`config.mk`:
```
export PLATFORM = asap7
export DESIGN_NAME = seg_scan_mux_flat
export DESIGN_NICKNAME = d
export VERILOG_FILES = /design/src/rtl/seg_scan_if.sv /design/src/rtl/seg_scan_mux.sv /design/src/flat_wrapper.sv
export SDC_FILE = /design/constraint.sdc
export NUM_CORES = 1
export LEC_CHECK = 0
export ABC_AREA = 1
export CAP_MARGIN = 10
export CELL_PAD_IN_SITES_DETAIL_PLACEMENT = 1
export CELL_PAD_IN_SITES_GLOBAL_PLACEMENT = 2
export CORE_MARGIN = 0.5
export CORE_UTILIZATION = 43
export CORNER = TC
export CTS_BUF_LIST = BUFx8_ASAP7_75t_R
export DETAILED_ROUTE_END_ITERATION = 10
export DONT_BUFFER_PORTS = 1
export PLACE_DENSITY_LB_ADDON = 0.1
export REMOVE_ABC_BUFFERS = 1
export SLEW_MARGIN = 20
export SYNTH_ARGS = -nofsm -noshare
export SYNTH_HDL_FRONTEND = slang
export SYNTH_SLANG_ARGS = --single-unit
```
`constraint.sdc`:
```
# times in ps, capacitances in fF
create_clock -name clk -period 305 [get_ports clk]
set_input_delay 15.25 -clock clk [delete_from_list [all_inputs] [get_ports clk]]
set_output_delay 15.25 -clock clk [all_outputs]
set_load 0.5 [all_outputs]
```
`src/rtl/seg_scan_if.sv`:
```
// Bundle of signals between the BCD decoder stage and the display driver.
// The decoder side uses the master modport. The scan driver uses the slave modport.
interface seg_scan_if #(
  parameter int DIGITS = 4
) ();

  // Per-digit segment requests, active-high, bit i belongs to digit i
  logic [DIGITS-1:0] seg_a;
  logic [DIGITS-1:0] seg_b;
  logic [DIGITS-1:0] seg_c;
  logic [DIGITS-1:0] seg_d;
  logic [DIGITS-1:0] seg_e;
  logic [DIGITS-1:0] seg_f;
  logic [DIGITS-1:0] seg_g;
  logic [DIGITS-1:0] dp;
  logic [DIGITS-1:0] digit_en;

  // Shared display bus, polarity set by the driver parameters
  logic [6:0]        seg_out;
  logic              dp_out;
  logic [DIGITS-1:0] an;
  logic              frame_start;

  modport master (
    output seg_a, seg_b, seg_c, seg_d, seg_e, seg_f, seg_g, dp, digit_en,
    input  seg_out, dp_out, an, frame_start
  );

  modport slave (
    input  seg_a, seg_b, seg_c, seg_d, seg_e, seg_f, seg_g, dp, digit_en,
    output seg_out, dp_out, an, frame_start
  );

endinterface

```
`src/rtl/seg_scan_mux.sv`:
```
// Time-multiplexed seven-segment driver.
// The module takes one snapshot of all digit inputs per frame, so a frame never shows mixed data.
// It then scans the digits one slot at a time. Each slot opens with a few dark cycles so
// that one digit's segments never ghost onto the next digit. Every output comes from a register.
module seg_scan_mux #(
  parameter int DIGITS         = 4,
  parameter int PRESCALE       = 50000,
  parameter int BLANK_CYCLES   = 2,
  parameter int SEG_ACTIVE_LOW = 1,
  parameter int AN_ACTIVE_LOW  = 1
) (
  input  logic      clk,
  input  logic      rst_n,
  seg_scan_if.slave bus
);

  localparam int CNT_W = $clog2(PRESCALE);
  localparam int IDX_W = $clog2(DIGITS);

  localparam logic [CNT_W-1:0] CNT_LAST  = CNT_W'(PRESCALE - 1);
  localparam logic [CNT_W-1:0] CNT_BLANK = CNT_W'(BLANK_CYCLES);
  localparam logic [IDX_W-1:0] IDX_LAST  = IDX_W'(DIGITS - 1);

  // Output levels for an unlit segment and for a disabled anode
  localparam logic SEG_OFF = (SEG_ACTIVE_LOW != 0);
  localparam logic AN_OFF  = (AN_ACTIVE_LOW != 0);

  // One frame's worth of display data. seg[0] is segment a and seg[6] is segment g.
  typedef struct packed {
    logic [6:0][DIGITS-1:0] seg;
    logic [DIGITS-1:0]      dp;
    logic [DIGITS-1:0]      en;
  } snap_t;

  logic [CNT_W-1:0]  cnt;
  logic [IDX_W-1:0]  idx;
  snap_t             snap;
  snap_t             snap_next;

  logic              frame_start_q;
  logic [6:0]        seg_q;
  logic              dp_q;
  logic [DIGITS-1:0] an_q;

  logic              slot_last;
  logic              frame_top;
  logic              lit;
  logic [6:0]        lit_seg;
  logic [DIGITS-1:0] onehot;

  assign slot_last = (cnt == CNT_LAST);
  assign frame_top = (cnt == '0) && (idx == '0);

  // Arrange the raw inputs in the snapshot layout
  assign snap_next.seg = {bus.seg_g, bus.seg_f, bus.seg_e, bus.seg_d,
                          bus.seg_c, bus.seg_b, bus.seg_a};
  assign snap_next.dp  = bus.dp;
  assign snap_next.en  = bus.digit_en;

  // Decide what the current slot position shows
  always_comb begin
    // NOTE: every combinational output gets a default first, so no path can infer a latch.
    lit_seg = '0;
    lit     = (cnt >= CNT_BLANK) && snap.en[idx];
    for (int k = 0; k < 7; k++) begin
      lit_seg[k] = snap.seg[k][idx];
    end
    onehot = {{(DIGITS-1){1'b0}}, 1'b1} << idx;
  end

  // Slot prescaler and digit index
  always_ff @(posedge clk) begin
    // NOTE: state is updated with non-blocking assignments, so every register sees the
    // values from before the edge, whatever order the statements are in.
    if (!rst_n) begin
      cnt <= '0;
      idx <= '0;
    end else begin
      if (slot_last) begin
        cnt <= '0;
        idx <= (idx == IDX_LAST) ? '0 : idx + 1'b1;
      end else begin
        cnt <= cnt + 1'b1;
      end
    end
  end

  // Snapshot captured at the top of each frame, with a one-cycle marker
  always_ff @(posedge clk) begin
    if (!rst_n) begin
      // NOTE: the snapshot is cleared on reset on purpose. The first frame after reset
      // loads before anything is lit, but a cleared value keeps the dark state free of X.
      snap          <= '0;
      frame_start_q <= 1'b0;
    end else begin
      frame_start_q <= frame_top;
      if (frame_top) begin
        snap <= snap_next;
      end
    end
  end

  // Registered output stage. Dark during the blanking guard and for disabled digits.
  always_ff @(posedge clk) begin
    if (!rst_n) begin
      seg_q <= {7{SEG_OFF}};
      dp_q  <= SEG_OFF;
      an_q  <= {DIGITS{AN_OFF}};
    end else if (lit) begin
      seg_q <= lit_seg ^ {7{SEG_OFF}};
      dp_q  <= snap.dp[idx] ^ SEG_OFF;
      an_q  <= onehot ^ {DIGITS{AN_OFF}};
    end else begin
      seg_q <= {7{SEG_OFF}};
      dp_q  <= SEG_OFF;
      an_q  <= {DIGITS{AN_OFF}};
    end
  end

  assign bus.seg_out     = seg_q;
  assign bus.dp_out      = dp_q;
  assign bus.an          = an_q;
  assign bus.frame_start = frame_start_q;

endmodule

```
`src/flat_wrapper.sv`:
```
// flat-port wrapper written by rule: the top's interface ports become plain ports
module seg_scan_mux_flat 
#(
  parameter int DIGITS         = 4,
  parameter int PRESCALE       = 50000,
  parameter int BLANK_CYCLES   = 2,
  parameter int SEG_ACTIVE_LOW = 1,
  parameter int AN_ACTIVE_LOW  = 1
)
  (clk, rst_n, bus_seg_a, bus_seg_b, bus_seg_c, bus_seg_d, bus_seg_e, bus_seg_f, bus_seg_g, bus_dp, bus_digit_en, bus_seg_out, bus_dp_out, bus_an, bus_frame_start);
  seg_scan_if #(.DIGITS(DIGITS)) bus_i ();
  input  logic clk;
  input  logic rst_n;
  input wire logic [$bits(bus_i.seg_a)-1:0] bus_seg_a;
  input wire logic [$bits(bus_i.seg_b)-1:0] bus_seg_b;
  input wire logic [$bits(bus_i.seg_c)-1:0] bus_seg_c;
  input wire logic [$bits(bus_i.seg_d)-1:0] bus_seg_d;
  input wire logic [$bits(bus_i.seg_e)-1:0] bus_seg_e;
  input wire logic [$bits(bus_i.seg_f)-1:0] bus_seg_f;
  input wire logic [$bits(bus_i.seg_g)-1:0] bus_seg_g;
  input wire logic [$bits(bus_i.dp)-1:0] bus_dp;
  input wire logic [$bits(bus_i.digit_en)-1:0] bus_digit_en;
  output wire logic [$bits(bus_i.seg_out)-1:0] bus_seg_out;
  output wire logic [$bits(bus_i.dp_out)-1:0] bus_dp_out;
  output wire logic [$bits(bus_i.an)-1:0] bus_an;
  output wire logic [$bits(bus_i.frame_start)-1:0] bus_frame_start;
  assign bus_i.seg_a = bus_seg_a;
  assign bus_i.seg_b = bus_seg_b;
  assign bus_i.seg_c = bus_seg_c;
  assign bus_i.seg_d = bus_seg_d;
  assign bus_i.seg_e = bus_seg_e;
  assign bus_i.seg_f = bus_seg_f;
  assign bus_i.seg_g = bus_seg_g;
  assign bus_i.dp = bus_dp;
  assign bus_i.digit_en = bus_digit_en;
  assign bus_seg_out = bus_i.seg_out;
  assign bus_dp_out = bus_i.dp_out;
  assign bus_an = bus_i.an;
  assign bus_frame_start = bus_i.frame_start;
  seg_scan_mux #(.DIGITS(DIGITS), .PRESCALE(PRESCALE), .BLANK_CYCLES(BLANK_CYCLES), .SEG_ACTIVE_LOW(SEG_ACTIVE_LOW), .AN_ACTIVE_LOW(AN_ACTIVE_LOW)) u_core (.clk(clk), .rst_n(rst_n), .bus(bus_i));
endmodule
```
== Yosys cells after proc, flatten, opt, wreduce, memory -nomap -nowiden ==
Cells that the tools add are included.
Storage, ports and cells
  flip-flop bits (word level): 67
  latch bits: 0
  memory bits (writable): 0
  bits in read-only memories: 0
  bits of input ports: 38
  memories: 0
Operators by class
  add/subtract/negate cells: 2
  $mul: 0
  divide/modulo/power cells: 0
  magnitude comparators: 2
  equality and inequality tests: 2
  shift operators: 1
  multiplexer cells: 19
  bitwise gates (word level): 4
  reduce and logical (&&, ||, !) cells: 6
Operators with widths (number)
  1-bit binary-select mux with 2-bit select: 9
  16-bit by 1-bit adder with 16-bit output (second input constant): 1
  16-bit == test (second input constant): 1
  16-bit by 2-bit greater-or-equal comparator with 1-bit output (second input constant): 1
  16-bit zero test: 1
  1-bit 2-to-1 mux: 9
  7-bit inverter: 1
  4-bit inverter: 1
  1-bit by 2-bit << shifter with 4-bit output (first input constant): 1
  2-bit by 3-bit < comparator with 1-bit output (second input constant): 1
  2-bit by 1-bit adder with 2-bit output (second input constant): 1
  2-bit == test (second input constant): 1
  1-bit logical AND: 2
  2-bit zero test: 1
  2-bit 2-to-1 mux: 1
  1-bit inverter: 2
  2-bit AND reduction: 1
  2-bit OR reduction: 1

== Depth between registers and ports, before layout ==
Gate-level depths: netlist (run 1).
  depth after elaboration: 4
  depth in mapped cells: 9

== Worst setup path after synthesis (run 1) ==
OpenSTA, ideal clock, no wires.
  path kind: reg2reg
  from: reg u_core.cnt[0]
  to: reg u_core.cnt[15]
  setup time: 20.6 ps
  arrival time: 227.4 ps
  setup slack: 57.0 ps
  stages on the path, launching flop included: 8
  buffers on the path: 1
  clock period less this slack: 248.0 ps
  cell sequence: DFFHQNx1 NOR2x2 NAND2x2 NOR2x2 INVx4 OAI21x1 BUFx12f AOI21x1
On the way
  longest elaborated chain between the ends: 2
  elaborated cells between the ends (all ways): 3
  classes of those cells: add/sub (1); eq/ne (1); reduce/logical (1)
Ends and longest elaborated chain
  start, declared: line seg_scan_mux.sv:35  | logic [CNT_W-1:0] cnt;
  start signal, assigned: line seg_scan_mux.sv:83  | cnt <= cnt + 1'b1;
  branches (longest 2 deep; another with 16-bit by 1-bit adder with 16-bit output)
Several ways; the timed one is not identified.
A chain may end at the register's enable or synchronous reset.

== Worst setup path in the final report (run 1) ==
  from: reg u_core.cnt[14]
  to: reg u_core.snap[10] (netlist name)
On the way
  longest elaborated chain between the ends: 2
Ends and longest elaborated chain
  16-bit zero test: line seg_scan_mux.sv:52  | assign frame_top = (cnt == '0) && (idx == '0);
  1-bit logical AND: line seg_scan_mux.sv:52
  end signal, assigned: line seg_scan_mux.sv:98  | snap <= snap_next;
  end, declared: line seg_scan_mux.sv:37  | snap_t snap;
Every way passes these cells.

==> results by group, run 1 <==
Run status
  • Status: finished, final reports clean

Floorplanning
  • Die Ht: 12.4 um
  • Core ar.: 129 um2
  • I/O Pins: 51
  • Die Area: 153 um2
  • Num rows: 42
  • Die Wd: 12.4 um
  • Initial core utilization: 43.4%

Synth
  • Largest family of logic cells by synthesized area: simple AND/OR/NAND/NOR gates
  • Seq cells post-synth: 67
  • Synth Cell Area: 55.8 um2
  • Adder-cell share of the synthesized area: 0%
  • Register area share after synthesis: 35.0%
  • Syn_area_per_cell: 0.136 um2
  • Post-synthesis xor/xnor area fraction: 2.01%
  • Netlist cell types: 27
  • Post-Synthesis Cells: 409
  • Post-synthesis compound-gate area fraction: 23.4%
  • Simple-gate share of the synthesized area: 28.0%
  • Syn. warnings: 1

Cells and area
  • Area of the multi-input gates: 29.8 um2
  • Share of layout cells above drive strength 1: 29.9%
  • Register area: 19.5 um2
  • Post-route cell area: 64.2 um2
  • Layout Nets: 525
  • P&R area growth vs syn: 15.1%
  • Final Non-Filler Cells: 576
  • Most frequent cells in the layout: BUFx2, DFFHQNx1, INVx1, NAND3x1, AOI21x1
  • # fillers: 869
  • Commonest non-fill, non-tap cell in the layout: BUFx2
  • # diodes: 0

Detailed routing
  • Final wirelength: 981 um
  • DR DRC count: 0
  • Max layer used: M5
  • Via count: 3480
  • Routed WL per cell: 1.70 um
  • Wl on M2: 436 um
  • First-iteration detailed-routing DRC count: 53
  • Routed wl M3: 473 um
  • Drt pass-1 iters: 2
  • Post-DRT Antenna Nets: 0
  • DR WL M4: 38 um
  • Via/cell ratio: 6.04

Critical path
  • Crit path DAT: 320 ps
  • Crit path launch type: flip-flop
  • Critical Path Fanout Max: 28
  • Slowest cell delay on critical path: 75 ps
  • Crit-path cells: NAND2x1 -> NOR2x1 -> NAND2x1 -> NOR2x2 -> BUFx6f -> NAND3x1 -> BUFx2 -> AOI21x1
  • Crit. End Element: flip-flop
  • Most used cell along the critical path: NAND2x1
  • Critical path class: flip-flop to flip-flop
  • Crit-path slowest cell: DFFHQNx1
  • WP data required: 349 ps

Clock network
  • Max Root-Sink Buffers: 2
  • CTS Buf Count: 9
  • Postcts setup bufs: 0
  • Worst-skew pair later-pin latency: 53 ps
  • TritonCTS Sinks: 67
  • CTS clk-pin slew, worst paths: 16 ps
  • CTS root buf: BUFx8
  • CTS HTree Levels: 3
  • CTS tree: built

Pwr
  • Pwr dens: 9790 nW/um2
  • Worst vdd ir: 2.44 mV
  • Lkg Pwr: 52.6 nW

Place
  • GPL Wtd Cong: 0.508
  • Dpl cells: 485
  • IO buf count: 0
  • Post-Place Cell Area: 56.7 um2
  • Final HPWL DP: 680 um

STA
  • Slew margin rel.: 63.6%
  • Slew @ Worst Pin: 116 ps
  • Layout Skew: 2.83 ps
  • Max Fclk: 3620 MHz
  • Final Hold Viols: 0
  • Fin crit period: 276 ps
  • Tcrit/Tclk final: 90.5%
  • Hold WS: 3.32 ps
  • Pins Over Slew Limit: 0
  • RSZ-0062 raised after global routing: no
  • # setup viols final: 0

Global routing
  • All-Layer GR Usage: 8.67%
  • Gr ovfl total: 0
  • First-pass GRT wire length: 1.65 mm
  • Vias in the first global route: 3554
  • Largest net degree at the start of global routing: 29

Worst hold path
  • HP Class: input pin to flip-flop

Run
  • Max_cap viols: 0
==> registers in the layout, indices dropped and copies added, names as in the netlist <==
register / flops
u_core.bus.seg_out: 7
u_core.idx: 2
u_core.bus.an: 4
u_core.bus.dp_out: 1
u_core.snap: 36
u_core.cnt: 16
u_core.bus.frame_start: 1
==> layout make-up <==
type,count,area share (%)
clock buffer,9,2.45
timing repair buffer,93,11.6
sequential,67,30.4
multi-input combinational,251,46.4
clock inverter,7,0.681
tap,84,3.82
inverter,65,4.61
==> cells in the mapped netlist (all sizes together) <==
library cell	number	area (um2)
AND4	2	0.204
AOI22	2	0.292
AO21	5	0.437
AND3	5	0.437
XOR2	5	0.802
OAI21	40	4.67
BUF	26	3.48
NOR2	36	3.32
AOI21	44	5.13
XNOR2	2	0.321
INV	65	2.95
NAND2	30	3.03
AND2	9	0.787
OR2	9	0.787
AO22	16	2.10
AO31	1	0.233
DFFHQN	67	19.5
NAND3	44	7.06
AOI211	1	0.175
==> power by group <==
part           leakage [nW]  total (mW)  switching [mW]  internal (mW)
registers              14.8       0.287         0.00517          0.282
logic                  35.2       0.135          0.0803         0.0550
clock network          2.56       0.206          0.0996          0.107
total                  52.6       0.629           0.185          0.444
==> repair_timing <==
action / CTS / global route
gates resized for setup: 0 / 0
hold buffers: 75 / 0
hold endpoints to repair: 55 / 0
==> metal layers <==
layer / global-route usage, % / vias up
M7: 0 / -
M6: 0 / 0
M5: 3.27 / 0
M4: 2.13 / 35
M3: 16.6 / 92
M2: 20.5 / 1876
M1: - / 1477
==> worst max-delay path, delay by kind of cell, from the launching register on <==
kind / cells / cell delay, ps
and+or+nand+nor: 5 / 109
AOI/OAI and AO/OA: 1 / 10
buffers and inverters: 2 / 65
DFF: 1 / 75
==> through the flow <==
step | worst slack [ps] | power [mW] | utilization (%) | setup TNS, ps
3_5_place_dp | 43.8 | 0.405 | 44.1 | 0
6_report | 29.0 | 0.629 | 49.9 | 0
4_1_cts | 30.2 | 0.634 | 49.9 | 0
3_3_place_gp | 44.2 | 0.405 | 44.1 | 0
2_1_floorplan | -235 | 0.388 | - | -9676
5_1_grt | 17.3 | 0.651 | 49.9 | 0
==> kinds of logic after synthesis <==
logic type / count (synthesis)
AO/OA/AOI/OAI: 109
AND/OR/NAND/NOR: 135
flip-flops: 67
buffers and inverters: 91
XOR/XNOR: 7
==> path summary, 6_finish.rpt <==
kind                           startpoint                      endpoint  slack (ps)  cells past startpoint
max             u_core.cnt[14]$_SDFF_PP0_  u_core.snap[10]$_SDFFE_PN0P_          29                      8
min                          bus_seg_b[0]  u_core.snap[12]$_SDFFE_PN0P_           3                      4
min reg2reg  u_core.snap[29]$_SDFFE_PN0P_  u_core.snap[29]$_SDFFE_PN0P_          62                      3
max reg2reg     u_core.cnt[14]$_SDFF_PP0_  u_core.snap[10]$_SDFFE_PN0P_          29                      8
Power figures use the tool's default switching activity.
==> run 2: changes to the inputs <==
==> constraint.sdc (replaced) <==
# times in ps, capacitances in fF
create_clock -name clk -period 305 [get_ports clk]
set_input_delay 45.75 -clock clk [delete_from_list [all_inputs] [get_ports clk]]
set_output_delay 45.75 -clock clk [all_outputs]
set_load 0.5 [all_outputs]
==> results by group, run 2 (synthesis gave the netlist of run 1 again) <==
Run status
  • Status: finished, final reports clean

STA
  • Pins Over Slew Limit: 0
  • Layout Skew: 2.62 ps
  • Hold WS: 1.75 ps
  • Tcrit/Tclk final: 85.9%
  • Max Fclk: 3820 MHz
  • # setup viols final: 0
  • Slew margin rel.: 71.9%
  • Slew @ Worst Pin: 89.9 ps
  • Fin crit period: 262 ps
  • RSZ-0062 raised after global routing: no
  • Final Hold Viols: 0

Pwr
  • Lkg Pwr: 47.6 nW
  • Part of the power in the clock network: 35.4%
  • Cell-internal power: 445 uW
  • Switching Share: 27.8%
  • Total power draw: 616 uW
  • Sequential power share: 46.6%
  • P_sw: 171 uW
  • Worst vdd ir: 2.46 mV
  • Gate power share: 18.0%
  • Pwr dens: 10400 nW/um2

Clock network
  • Max Root-Sink Buffers: 2
  • CTS tree: built
  • Hold-fix buffers at CTS: 1
  • TritonCTS Sinks: 67
  • Worst-skew pair later-pin latency: 53 ps
  • Post-cts sizing count: 0
  • Postcts setup bufs: 0
  • CTS Buf Count: 9
  • CTS clk-pin slew, worst paths: 15 ps
  • CTS root buf: BUFx8
  • CTS HTree Levels: 3

Worst hold path
  • Hold_sp: bus_seg_b[1]
  • HP Class: input pin to flip-flop
  • WHS Endpoint: u_core.snap[13]$_SDFFE_PN0P_
  • WHS Path Cells: 2

Critical path
  • WP data required: 350 ps
  • R2R setup slack: 43 ps
  • Reg2Reg Depth: 7
  • Crit path DAT: 307 ps
  • Worst reg2reg path endpoint: u_core.snap[3]$_SDFFE_PN0P_
  • Start of the worst register-to-register path: u_core.cnt[14]$_SDFF_PP0_
  • Crit. End Element: flip-flop
  • Critical Path Fanout Max: 28
  • Critical path class: flip-flop to flip-flop
  • Crit path launch type: flip-flop

Floorplanning
  • Num rows: 42
  • Die Ht: 12.4 um
  • Core ar.: 129 um2
  • Die Wd: 12.4 um
  • Initial core utilization: 43.4%
  • I/O Pins: 51
  • Die Area: 153 um2

Cells and area
  • Most frequent cells in the layout: DFFHQNx1, INVx1, NAND3x1, AOI21x1, OAI21x1
  • Max FFs per register: 36
  • P&R area growth vs syn: 6.54%
  • # diodes: 0
  • Commonest non-fill, non-tap cell in the layout: DFFHQNx1
  • Reg with most FFs: u_core.snap
  • Layout Nets: 457
  • Share of layout cells above drive strength 1: 18.5%

Place
  • Final HPWL DP: 688 um
  • IO buf count: 0
  • GPL Wtd Cong: 0.507

Detailed routing
  • Drt pass-1 iters: 3
  • DR WL M4: 43 um
  • First-iteration detailed-routing DRC count: 65
  • Via count: 3234
  • Post-DRT Antenna Nets: 0
  • Routed wl M3: 421 um
  • Routed WL per cell: 1.84 um
  • DR DRC count: 0
  • Wl on M2: 424 um
  • Via/cell ratio: 6.39
  • Final wirelength: 929 um

Global routing
  • First-pass GRT wire length: 1.54 mm
  • All-Layer GR Usage: 8.18%
  • Vias in the first global route: 3239
  • Largest net degree at the start of global routing: 29
  • Gr ovfl total: 0

Run
  • Max_cap viols: 0
## run 2: final cells by class
cell class                 instances  area (um2)
tap                               84        2.45
clock inverter                     3       0.190
fill                             816        69.2
inverter                          65        2.96
multi-input combinational        251        29.8
clock buffer                      11        1.92
sequential                        67        19.5
timing repair buffer              25        2.55
## run 2: worst max path at each step
| stage | start | to | slack [ps] | cells after the start |
|---|---|---|---|---|
| 2_1_floorplan | u_core.idx[0]$_SDFFE_PN0P_ | u_core.snap[0]$_SDFFE_PN0P_ | -235 | 4 |
| 3_5_place_dp | u_core.cnt[4]$_SDFF_PP0_ | u_core.snap[34]$_SDFFE_PN0P_ | 41 | 7 |
| 5_1_grt | u_core.cnt[14]$_SDFF_PP0_ | u_core.snap[3]$_SDFFE_PN0P_ | 28 | 7 |
| 3_3_place_gp | u_core.cnt[4]$_SDFF_PP0_ | u_core.snap[31]$_SDFFE_PN0P_ | 42 | 7 |
| 4_1_cts | u_core.cnt[4]$_SDFF_PP0_ | u_core.snap[34]$_SDFFE_PN0P_ | 42 | 7 |
| 6_report | u_core.cnt[14]$_SDFF_PP0_ | u_core.snap[3]$_SDFFE_PN0P_ | 43 | 7 |
## run 2: through the flow
step / cell area (um2) / std cells / TNS [ps] / setup slack (ps) / utilization (%)
2_1_floorplan: 52.3 / 383 / -10042 / -235 / -
5_1_grt: 59.4 / 506 / 0 / 28.0 / 46.2
3_3_place_gp: 56.8 / 485 / 0 / 42.0 / 44.1
3_5_place_dp: 56.8 / 485 / 0 / 40.8 / 44.1
6_report: 59.4 / 506 / 0 / 42.9 / 46.2
4_1_cts: 59.0 / 500 / 0 / 41.6 / 45.9
## run 2: power by group through the flow
stage	clock network, mW	logic (mW)	registers [mW]
final	0.218	0.111	0.287
after global routing	0.231	0.118	0.287
after CTS	0.223	0.111	0.287
after detailed placement	0	0.111	0.295
after global placement	0	0.110	0.295
after floorplan	0	0.0932	0.295
## run 2: critical path: stages (launching register included)
cell and delay [ps]:
DFFHQNx1 75, NAND2x1 28, NOR2x1 17, NAND2x1 21, NOR2x2 17, BUFx6f 33
NAND3x1 32, AOI21x1 15
## run 2: layer usage
| metal | part of all wire [%] | global-route usage (%) | vias up |
|---|---|---|---|
| M7 | 0 | 0 | - |
| M6 | 0 | 0 | 0 |
| M5 | 4.3 | 3.75 | 0 |
| M4 | 4.6 | 2.21 | 43 |
| M3 | 45 | 14.9 | 99 |
| M2 | 46 | 19.4 | 1753 |
| M1 | - | - | 1339 |
==> run 3: changes to the inputs <==
ABC_AREA = 0   (was 1)
HOLD_SLACK_MARGIN = 2.0   (was unset)
==> results by group, run 3 <==
Worst hold path
  • WHS Endpoint: u_core.snap[14]$_SDFFE_PN0P_
  • WHS Path Cells: 2
  • HP Class: input pin to flip-flop
  • Hold_sp: bus_seg_b[2]

Detailed routing
  • Routed WL per cell: 2.02 um
  • Via/cell ratio: 7.00
  • Drt pass-1 iters: 3
  • Final wirelength: 881 um
  • Post-DRT Antenna Nets: 0
  • Via count: 3050
  • First-iteration detailed-routing DRC count: 45
  • DR DRC count: 0

Clock network
  • Postcts setup bufs: 0
  • Worst-skew pair later-pin latency: 52 ps
  • CTS Buf Count: 9
  • Max Root-Sink Buffers: 2
  • CTS HTree Levels: 3
  • CTS tree: built
  • TritonCTS Sinks: 67
  • CTS root buf: BUFx8
  • CTS clk-pin slew, worst paths: 15 ps

STA
  • Hold WS: 13.4 ps
  • Slew margin rel.: 68.5%
  • Slew @ Worst Pin: 101 ps
  • Layout Skew: 2.63 ps
  • # setup viols final: 0
  • Tcrit/Tclk final: 90.3%
  • Fin crit period: 276 ps
  • Pins Over Slew Limit: 0
  • RSZ-0062 raised after global routing: no
  • Final Hold Viols: 0
  • Max Fclk: 3630 MHz

Pwr
  • Worst vdd ir: 3.20 mV
  • Lkg Pwr: 42.4 nW
  • Pwr dens: 11300 nW/um2
  • Total power draw: 575 uW

Synth
  • Count leader, synth: DFFHQNx1
  • Post-Synthesis Cells: 351
  • Yosys top cell by area: DFFHQNx1
  • Seq cells post-synth: 67
  • Netlist cell types: 30
  • Register area share after synthesis: 41.6%
  • Ys flop type: DFFHQNx1
  • Yosys top cell area share: 41.6%
  • Synth Cell Area: 47.0 um2
  • Top cells by count, synth: DFFHQNx1, INVx1, NAND2x1
  • Top post-synthesis cells by area: DFFHQNx1, AOI211x1, OA211x2
  • Syn. warnings: 1
  • Syn_area_per_cell: 0.134 um2
  • Share of synthesized flip-flops with an asynchronous set or reset: 0%

Critical path
  • Crit path DAT: 316 ps
  • R2R setup slack: 29 ps
  • Crit path launch type: flip-flop
  • Reg2Reg Depth: 5
  • Crit. End Element: flip-flop
  • Start of the worst register-to-register path: u_core.cnt[1]$_SDFF_PP0_
  • Critical Path Fanout Max: 13
  • Worst reg2reg path endpoint: u_core.snap[11]$_SDFFE_PN0P_
  • WP data required: 345 ps
  • Critical path class: flip-flop to flip-flop

Cells and area
  • Core Util, Final: 47.8%
  • Most frequent cells in the layout: DFFHQNx1, INVx1, NAND2x1, AND2x2
  • Max FFs per register: 36
  • Commonest non-fill, non-tap cell in the layout: DFFHQNx1
  • Share of layout cells above drive strength 1: 25.3%
  • Reg with most FFs: u_core.snap
  • Layout Nets: 393
  • # diodes: 0
  • P&R area growth vs syn: 8.09%

Floorplanning
  • Core ar.: 106 um2
  • Initial core utilization: 44.2%
  • Die Area: 131 um2
  • Die Wd: 11.5 um
  • Die Ht: 11.5 um
  • I/O Pins: 51
  • Num rows: 38

Global routing
  • Largest net degree at the start of global routing: 37
  • All-Layer GR Usage: 8.66%
  • Gr ovfl total: 0
  • First-pass GRT wire length: 1.48 mm
  • Vias in the first global route: 3073

Run status
  • Status: finished, final reports clean

Run
  • Max_cap viols: 0

Place
  • GPL Wtd Cong: 0.531
  • Final HPWL DP: 594 um
  • IO buf count: 0
## run 3: cell types whose count changed after synthesis, moves of 16 or more
cell | before | now
AND5x1 | 0 | 16
NAND3x1 | 44 | 1
AO22x1 | 16 | 0
AND4x1 | 2 | 21
AOI21x1 | 44 | 1
AOI211x1 | 1 | 20
OA211x2 | 0 | 21
OAI21x1 | 40 | 17
NOR2x1 | 33 | 1
## run 3: through the flow
step	instance area [um2]	instances	setup TNS, ps	worst slack [ps]
global placement	48.8	419	0	29.6
detailed placement	48.8	419	0	27.8
finish	50.8	436	0	29.5
CTS	50.8	436	0	31.3
floorplan	44.5	321	-5140	-124
global route	50.8	436	0	22.6
## run 3: timing repair
item	in CTS	in global routing
endpoints found under the hold margin	4	0
resized for setup	0	0
hold buffers	1	0
## run 3: how the worst max path moves through the flow
| stage | start | slack [ps] | endpoint |
|---|---|---|---|
| 3_3_place_gp | u_core.cnt[1]$_SDFF_PP0_ | 30 | u_core.snap[7]$_SDFFE_PN0P_ |
| 3_5_place_dp | u_core.cnt[1]$_SDFF_PP0_ | 28 | u_core.snap[11]$_SDFFE_PN0P_ |
| 5_1_grt | u_core.cnt[1]$_SDFF_PP0_ | 23 | u_core.snap[11]$_SDFFE_PN0P_ |
| 4_1_cts | u_core.cnt[1]$_SDFF_PP0_ | 31 | u_core.snap[11]$_SDFFE_PN0P_ |
| 2_1_floorplan | u_core.idx[1]$_SDFFE_PN0P_ | -124 | u_core.snap[10]$_SDFFE_PN0P_ |
| 6_report | u_core.cnt[1]$_SDFF_PP0_ | 29 | u_core.snap[11]$_SDFFE_PN0P_ |
## run 3: final cells by class
cell class,count,area [um2]
clock buffers,9,1.57
clock inverters,7,0.350
fillers,697,55.5
inverters,52,2.27
multi-input cells,202,22.7
flip-flops and latches,67,19.5
well taps,76,2.22
repair buffers,23,2.17
## run 3: routing by layer
metal / global-route usage [%] / wire [um] / up-vias
M1: - / - / 1244
M4: 2.26 / 54 / 33
M2: 20.5 / 387 / 1667
M6: 0 / 0 / 0
M7: 0 / 0 / -
M5: 3.83 / 35 / 0
M3: 16.1 / 404 / 106
## run 3: kinds of logic after synthesis
logic type / Yosys count / share of synthesized area [%]
AOI/OAI and AO/OA: 79 / 21.7
buffers and inverters: 82 / 10.2
and+or+nand+nor: 121 / 25.9
xor gates and xnor gates: 2 / 0.682
DFF: 67 / 41.6
## run 3: report_power, final
| part | switching [mW] | internal (mW) | total [mW] |
|---|---|---|---|
| Sequential | 0.0106 | 0.287 | 0.297 |
| Combinational | 0.0426 | 0.0389 | 0.0815 |
| Clock | 0.0916 | 0.105 | 0.196 |
## run 3: worst max-delay path, stage by stage (launching register included)
cell      delay (ps)
DFFHQNx1          70
AND4x1            40
AND5x2            53
BUFx3             35
AND5x1            45
AO21x1            18
